**src/rtl/spi_input_frontend_pkg.sv**
```systemverilog
// Shared constants for the SPI slave front end and control FSM.
// Chip-select levels, channel idle levels and default debounce sizing.
package spi_input_frontend_pkg;

    localparam logic CSON      = 1'b0;
    localparam logic CSOFF     = 1'b1;
    localparam logic MOSI_IDLE = 1'b0;

    localparam int unsigned DEFAULT_WAIT_TIME = 3;
    localparam int unsigned DEFAULT_CNT_WIDTH = 3;

    // True when a counter of cnt_width bits can hold wait_time.
    function automatic bit cnt_fits(input int unsigned wait_time, input int unsigned cnt_width);
        return (64'd1 << cnt_width) > 64'(wait_time);
    endfunction

endpackage

```
**src/rtl/input_conditioner.sv**
```systemverilog
// Single-channel pad conditioner: 2-flop synchronizer, debounce counter and
// one-cycle edge pulses coincident with the conditioned level change.
module input_conditioner
    import spi_input_frontend_pkg::*;
#(
    parameter int unsigned WAIT_TIME = DEFAULT_WAIT_TIME,
    parameter int unsigned CNT_WIDTH = DEFAULT_CNT_WIDTH,
    parameter logic        IDLE      = 1'b0
) (
    input  logic clk,
    input  logic reset_n,
    input  logic noisysignal,
    output logic conditioned,
    output logic positiveedge,
    output logic negativeedge
);

    if (!cnt_fits(WAIT_TIME, CNT_WIDTH)) begin : gen_bad_cnt_width
        $error("input_conditioner: CNT_WIDTH too narrow for WAIT_TIME");
    end

    localparam logic [CNT_WIDTH-1:0] CntMax = CNT_WIDTH'(WAIT_TIME);

    logic                 s0_q, s0_d;
    logic                 s1_q, s1_d;
    logic                 cond_q, cond_d;
    logic                 pos_q, pos_d;
    logic                 neg_q, neg_d;
    logic [CNT_WIDTH-1:0] cnt_q, cnt_d;

    always_comb begin
        s0_d   = noisysignal;
        s1_d   = s0_q;
        cond_d = cond_q;
        cnt_d  = cnt_q;
        pos_d  = 1'b0;
        neg_d  = 1'b0;
        if (s1_q == cond_q) begin
            cnt_d = '0;
        end else if (cnt_q == CntMax) begin
            // Synchronized level has disagreed for WAIT_TIME+1 edges: accept it.
            cond_d = s1_q;
            cnt_d  = '0;
            pos_d  = s1_q;
            neg_d  = ~s1_q;
        end else begin
            cnt_d = cnt_q + CNT_WIDTH'(1);
        end
    end

    always_ff @(posedge clk) begin
        if (!reset_n) begin
            s0_q   <= IDLE;
            s1_q   <= IDLE;
            cond_q <= IDLE;
            cnt_q  <= '0;
            pos_q  <= 1'b0;
            neg_q  <= 1'b0;
        end else begin
            s0_q   <= s0_d;
            s1_q   <= s1_d;
            cond_q <= cond_d;
            cnt_q  <= cnt_d;
            pos_q  <= pos_d;
            neg_q  <= neg_d;
        end
    end

    assign conditioned  = cond_q;
    assign positiveedge = pos_q;
    assign negativeedge = neg_q;

endmodule

```
**src/rtl/spi_input_frontend.sv**
```systemverilog
// SPI slave input front end: conditions SCLK, CS and MOSI pads into clean
// levels and edge pulses for the control FSM and shift registers.
module spi_input_frontend
    import spi_input_frontend_pkg::*;
#(
    parameter int unsigned WAIT_TIME = DEFAULT_WAIT_TIME,
    parameter int unsigned CNT_WIDTH = DEFAULT_CNT_WIDTH,
    parameter logic        SCLK_IDLE = 1'b0
) (
    input  logic clk,
    input  logic reset_n,
    input  logic sclk_raw,
    input  logic cs_raw,
    input  logic mosi_raw,
    output logic sclk_cond,
    output logic sclk_posedge,
    output logic sclk_negedge,
    output logic cs_cond,
    output logic cs_posedge,
    output logic cs_negedge,
    output logic mosi_cond
);

    // MOSI is sampled on sclk_posedge downstream, so its edges go nowhere.
    logic mosi_pos_unused;
    logic mosi_neg_unused;

    input_conditioner #(
        .WAIT_TIME(WAIT_TIME),
        .CNT_WIDTH(CNT_WIDTH),
        .IDLE     (SCLK_IDLE)
    ) u_sclk (
        .clk         (clk),
        .reset_n     (reset_n),
        .noisysignal (sclk_raw),
        .conditioned (sclk_cond),
        .positiveedge(sclk_posedge),
        .negativeedge(sclk_negedge)
    );

    input_conditioner #(
        .WAIT_TIME(WAIT_TIME),
        .CNT_WIDTH(CNT_WIDTH),
        .IDLE     (CSOFF)
    ) u_cs (
        .clk         (clk),
        .reset_n     (reset_n),
        .noisysignal (cs_raw),
        .conditioned (cs_cond),
        .positiveedge(cs_posedge),
        .negativeedge(cs_negedge)
    );

    input_conditioner #(
        .WAIT_TIME(WAIT_TIME),
        .CNT_WIDTH(CNT_WIDTH),
        .IDLE     (MOSI_IDLE)
    ) u_mosi (
        .clk         (clk),
        .reset_n     (reset_n),
        .noisysignal (mosi_raw),
        .conditioned (mosi_cond),
        .positiveedge(mosi_pos_unused),
        .negativeedge(mosi_neg_unused)
    );

endmodule
```
**config.mk**
```make
export PLATFORM = asap7
export DESIGN_NAME = spi_input_frontend
export DESIGN_NICKNAME = d
export VERILOG_FILES = /design/src/rtl/spi_input_frontend_pkg.sv /design/src/rtl/input_conditioner.sv /design/src/rtl/spi_input_frontend.sv
export SDC_FILE = /design/constraint.sdc
export NUM_CORES = 1
export LEC_CHECK = 0
export BUFFER_PORTS_ARGS = -buffer_cell BUFx3_ASAP7_75t_R
export CAP_MARGIN = 20
export CORE_MARGIN = 2
export CORE_UTILIZATION = 30
export CORNER = BC
export CTS_CLUSTER_DIAMETER = 8
export DETAILED_ROUTE_END_ITERATION = 12
export MAX_ROUTING_LAYER = M5
export SLEW_MARGIN = 20
export SYNTH_ARGS = -nofsm -noshare
export SYNTH_HDL_FRONTEND = slang
export SYNTH_SLANG_ARGS = --single-unit
```
**constraint.sdc**
```tcl
# times in ps, capacitances in fF
create_clock -name clk -period 230 [get_ports clk]
set_clock_uncertainty 20 [all_clocks]
set_input_delay 69 -clock clk [delete_from_list [all_inputs] [get_ports clk]]
set_output_delay 69 -clock clk [all_outputs]
set_load 2 [all_outputs]
```
==> results of run 1 <==
final timing paths:
kind / from / endpoint / slack (ps)
max reg2reg: u_sclk.cnt_q[0] / u_sclk.conditioned / 100
min reg2reg: u_cs.s0_q / u_cs.s1_q / 9
min: u_cs.s0_q / u_cs.s1_q / 9
max: u_cs.conditioned / cs_cond / 31
per-layer routing:
metal	track usage	vias up
M1	-	268
M2	0.0428	298
M3	0.0339	17
M4	0.0128	10
M5	0.0136	0
M6	-	0
M7	-	-
placed cells by master (no fill, tap or decap), drive strengths merged:
cell type and count:
AND2 2, AND3 9, AND4 1, AND5 4, AO21 2, AOI21 2
BUF 14, DFFHQN 22, INV 11, NAND2 2, NOR2 7, OA211 1
OAI21 1, OR2 2, OR4 1, XOR2 6
through the flow:
stage / area (um^2) / total power, mW / hold WS [ps] / cells / setup WS, ps
5_1_grt: 13.7 / 0.221 / 11.8 / 131 / 26.1
3_5_place_dp: 13.4 / 0.163 / 10.9 / 128 / 59.5
2_1_floorplan: 11.4 / 0.161 / 10.4 / 75 / 75.0
4_1_cts: 13.7 / 0.216 / 9.54 / 131 / 30.1
6_report: 13.7 / 0.216 / 9.18 / 131 / 30.7
3_3_place_gp: 13.4 / 0.162 / 11.3 / 128 / 61.4
kinds of logic after synthesis:
kind of cell	after synthesis	share of synthesized area
buf+inv	13	0.0663
xor+xnor	6	0.0842
simple gates	28	0.232
compound gates	6	0.0561
flops	22	0.561
power groups by stage:
stage | clock network, mW | registers [mW] | logic, mW
6_report | 0.0589 | 0.147 | 0.00951
5_1_grt | 0.0640 | 0.147 | 0.0101
4_1_cts | 0.0593 | 0.147 | 0.00963
3_5_place_dp | 0 | 0.153 | 0.00957
3_3_place_gp | 0 | 0.153 | 0.00949
2_1_floorplan | 0 | 0.153 | 0.00846
final cells by class:
class	count	share of cell area
sequential	22	0.470
clock buffer	3	0.0160
inverter	11	0.0384
multi-input combinational	40	0.312
tap	44	0.0939
timing repair buffer	11	0.0704
worst register-to-register path, stage delays in order, from the launching register on:
cell      delay [ps]
DFFHQNx1          50
NOR2x2            18
AO21x1            18
OA211x2           25
==> impl_metrics.json, run 1 <==
{
  "path_depth": 2,
  "p_sw_uw": 47.3,
  "synth-seq-cells": 22,
  "num_io_pins": 12,
  "cts_inserted_buffers": 3,
  "vias": 593,
  "p_clk_frac": 0.273,
  "cp-end-kind": "output pin",
  "crit_chain": "INVx2 -> BUFx3",
  "synth_cell_types": 20,
  "rows": 22,
  "core_area_um2": 36.2,
  "path_clk_slew_ps": 25,
  "clockRootBuffer": "BUFx2",
  "synth_top_area_cell": "DFFHQNx1",
  "yosysTopAreaCellShare": 0.561,
  "die_area_um2": 103,
  "layout_worst_path_cycle_share": 0.866,
  "cp.required_ps": 141,
  "synthArstFlopShare": 0,
  "crit_path_max_fanout": 3,
  "die_x_um": 10.2,
  "tns_ps": 0,
  "ant_nets": 0,
  "ctsHtreeMaxLevel": 1,
  "powerDensity_nw_per_um2": 15800,
  "grt_start_max_net_pins": 20,
  "avgRoutedWirePerCell_um": 1.14,
  "sw_frac_of_total": 0.219,
  "diodes": 0,
  "p_comb_frac": 0.044,
  "cp_num_buf_inv": 2,
  "p_seq_frac": 0.683,
  "leakagePower_nw": 7.89,
  "rsz0062_at_grt": "no",
  "ys_seq_area_frac": 0.561,
  "hold_depth": 1,
  "port_buffers": 11,
  "synthCells": 75,
  "hold_viol_final": 0,
  "grtUsageTotal": 0.0270,
  "drv_slew": 0,
  "die_h_um": 10.2,
  "drt-pass1-iter-count": 2,
  "peakVddDrop_uv": 2730,
  "syn_nets": 80,
  "tritoncts": "built",
  "clk_path_buf_depth": 2,
  "cts_sinks": 22,
  "final-seq-area_um2": 6.42,
  "areaGrowthSynthToFinish_pct": 19.5,
  "nets": 94,
  "ctsResizeCount": 0,
  "grt_pass1_vias": 618,
  "slew_headroom": 0.887,
  "outcome": "complete, no violations",
  "vias_per_cell": 4.53,
  "ys_top_cells_by_count": "DFFHQNx1, AND3x1, INVx1, NOR2x1, XOR2x2",
  "max_stage_delay_ps": 48,
  "fillers": 173,
  "fmax_mhz": 5020,
  "max-cap-violations": 0,
  "ys.flop_type": "DFFHQNx1",
  "tightest_slew_ps": 36.0,
  "multi_input_area_um2": 4.26,
  "synth_warnings": 1,
  "highest_layer": "M5",
  "hold_class": "reg -> reg",
  "drt_iter0_markers": 22,
  "syn-cell-area_um2": 11.4,
  "drc": 0,
  "wl_m4_um": 11,
  "grt_pass1_wl_um": 259,
  "drt_wl_total_um": 149,
  "initial_core_util": 0.315,
  "yosysMostFrequentCell": "DFFHQNx1",
  "postLayoutCoreUtil": 0.377,
  "cellInternalPower_uw": 168,
  "synth_area_leaders": "DFFHQNx1, XOR2x2, AND3x1",
  "m3_length_um": 62,
  "wl_m2_um": 65,
  "globalplace.congestion": 0.506,
  "avgSynthCellArea_um2": 0.152,
  "critPathTopFamily": "flip-flops",
  "postCtsSetupBuffers": 0,
  "worst_setup_path_start_kind": "flip-flop",
  "clock_latency_ps": 34,
  "dp_hpwl_um": 114,
  "slowest_stage": "DFFHQNx1",
  "hold_buffers": 0,
  "post-route-min-period_ps": 199,
  "drive_gt1_frac": 0.322,
  "reg.largest.list": "u_cs.cnt_q: 3 flops, u_mosi.cnt_q: 3 flops, u_sclk.cnt_q: 3 flops",
  "criticalPathCategory": "reg -> out",
  "finalSetupViolCount": 0,
  "overflow": 0,
  "reg2reg_depth": 3,
  "cp.arrival_ps": 110
}
Note: power is estimated with default switching activity, not from simulation.
==> run 2: changes to the inputs <==
--- a/config.mk
+++ b/config.mk
@@ -12,6 +12,7 @@
 export CORNER = BC
 export CTS_CLUSTER_DIAMETER = 8
 export DETAILED_ROUTE_END_ITERATION = 12
+export GPL_ROUTABILITY_DRIVEN = 0
 export MAX_ROUTING_LAYER = M5
 export SLEW_MARGIN = 20
 export SYNTH_ARGS = -nofsm -noshare
==> constraint.sdc (replaced) <==
# times in ps, capacitances in fF
create_clock -name clk -period 180 [get_ports clk]
set_clock_uncertainty 20 [all_clocks]
set_input_delay 54 -clock clk [delete_from_list [all_inputs] [get_ports clk]]
set_output_delay 54 -clock clk [all_outputs]
set_load 2 [all_outputs]
==> run 2 against run 1 <==
  * Highest routed layer unchanged
  * Sequential power increased by 28%
  * First-iteration DRC count shrank 50%
  * Routed wire length fell by 2.0%
  * Sequential share of layout area decreased by 1.4 points
  * Sequential cell count unchanged
  * Core utilization grew 1.1 points
  * Register-to-register slack worse by 56 ps
  * Largest power group unchanged
  * Final area is 3.0% higher
  * Setup slack worse by 29 ps
  * Critical endpoint unchanged
  * Clock-buffer cell count unchanged
==> impl_metrics.json, run 2 (synthesis results as in run 1) <==
{
  "outcome": "complete, no violations",
  "final_cell_mix": "DFFHQNx1, BUFx3, INVx1, AND3x1",
  "tightest_slew_ps": 35.7,
  "drt-pass1-iter-count": 4,
  "port_buffers": 11,
  "tns_ps": 0,
  "reg.largest.list": "u_cs.cnt_q: 3 flops, u_mosi.cnt_q: 3 flops, u_sclk.cnt_q: 3 flops",
  "tritoncts": "built",
  "vias_per_cell": 4.52,
  "fin_ws_ps": 1.29,
  "cp.required_ps": 106,
  "ant_nets": 0,
  "die_area_um2": 103,
  "grt_pass1_wl_um": 256,
  "finalSetupViolCount": 0,
  "hold_class": "in -> reg",
  "p_comb_frac": 0.045,
  "clock_latency_ps": 33,
  "r2r_slack_ps": 44,
  "cts_inserted_buffers": 3,
  "critPathTopFamily": "flip-flops",
  "grt_pass1_vias": 647,
  "grt_start_max_net_pins": 20,
  "p_sw_uw": 58.7,
  "dp_hpwl_um": 113,
  "overflow": 0,
  "clockRootBuffer": "BUFx2",
  "p_seq_frac": 0.687,
  "crit_path_max_fanout": 3,
  "fillers": 181,
  "criticalPathCategory": "reg -> out",
  "num_io_pins": 12,
  "pre_cts_ws_ps": 24.4,
  "power_uw": 274,
  "leakagePower_nw": 8.51,
  "p_clk_frac": 0.269,
  "dp_cells": 128,
  "hold_viol_final": 0,
  "holdCritStartpoint": "sclk_raw",
  "vias": 610,
  "crit_chain": "INVx2 -> BUFx3",
  "cp_num_buf_inv": 2,
  "drt_wl_total_um": 146,
  "sw_frac_of_total": 0.214,
  "core_area_um2": 36.2,
  "max-cap-violations": 0,
  "stdcell_count": 135,
  "drv_slew": 0,
  "post-route-min-period_ps": 179,
  "diodes": 0,
  "grtUsageTotal": 0.0256,
  "whs_ps": 8.53,
  "cp.arrival_ps": 105,
  "rsz0062_at_grt": "yes",
  "reg2reg_depth": 3,
  "drc": 0,
  "drive_gt1_frac": 0.352,
  "timing.rr.start": "u_sclk.conditioned",
  "cp-end-kind": "output pin",
  "powerDensity_nw_per_um2": 19500,
  "clk_path_buf_depth": 2,
  "whs_endpoint": "u_sclk.s0_q",
  "ctsHtreeMaxLevel": 1,
  "crit_start": "u_cs.conditioned",
  "cts_sinks": 22,
  "areaGrowthSynthToFinish_pct": 23.1,
  "hold_depth": 2,
  "slowest_stage": "DFFHQNx1",
  "path_clk_slew_ps": 25,
  "peakVddDrop_uv": 3480,
  "die_x_um": 10.2,
  "drt_iter0_markers": 11,
  "fmax_mhz": 5600,
  "cellInternalPower_uw": 215,
  "nets": 98,
  "timing.rr.end": "u_sclk.cnt_q[1]",
  "worst_setup_path_start_kind": "flip-flop",
  "initial_core_util": 0.315,
  "slew_headroom": 0.888,
  "max_stage_delay_ps": 44,
  "final_common_cell": "DFFHQNx1",
  "rows": 22,
  "layout_worst_path_cycle_share": 0.993,
  "die_h_um": 10.2,
  "avgRoutedWirePerCell_um": 1.08
}
run 2: worst max-delay path by stage:
stage / cells past startpoint / end / slack, ps
after CTS: 2 / cs_cond / 0.05
final: 2 / cs_cond / 1
after floorplan: 3 / u_cs.s0_q / 40
after detailed placement: 3 / u_cs.s0_q / 24
after global placement: 3 / u_cs.s0_q / 26
after global routing: 2 / cs_cond / -4
run 2: power groups by stage:
stage	combinational, mW	clock, mW	sequential, mW
detailed placement	0.0122	0	0.195
global route	0.0128	0.0824	0.188
finish	0.0122	0.0736	0.188
floorplan	0.0108	0	0.195
CTS	0.0123	0.0762	0.188
global placement	0.0121	0	0.195
run 2: worst register-to-register path, stage delays in order (launching register included):
cell and delay (ps):
DFFHQNx1 46, BUFx3 19, XOR2x2 26, AND3x1 18
run 2: cell type report:
cell class	instances	area (um^2)	area share
clock buffers	3	0.219	0.0155
inverters	11	0.525	0.0373
multi-input cells	40	4.26	0.303
flip-flops and latches	22	6.42	0.456
well taps	44	1.28	0.0912
repair buffers	15	1.37	0.0974
run 2: routing by layer:
layer  GRT usage  routed length, um  vias to the layer above
M1             -                  -                      276
M2        0.0389                 58                      305
M3        0.0357                 68                       19
M4        0.0116                 10                       10
M5        0.0107                  7                        0
M6             -                  0                        0
M7             -                  0                        -
run 2: timing repair:
action                     4_1_cts  5_1_grt
hold buffers                     0        0
resized for setup                0        2
setup endpoints to repair        2        3
setup buffers                    2        2
run 2: through the flow:
step                instance area [um^2]   util
detailed placement                  13.4  0.371
global route                        14.1  0.388
CTS                                 13.8  0.382
finish                              14.1  0.388
global placement                    13.4  0.371
floorplan                           11.4      -
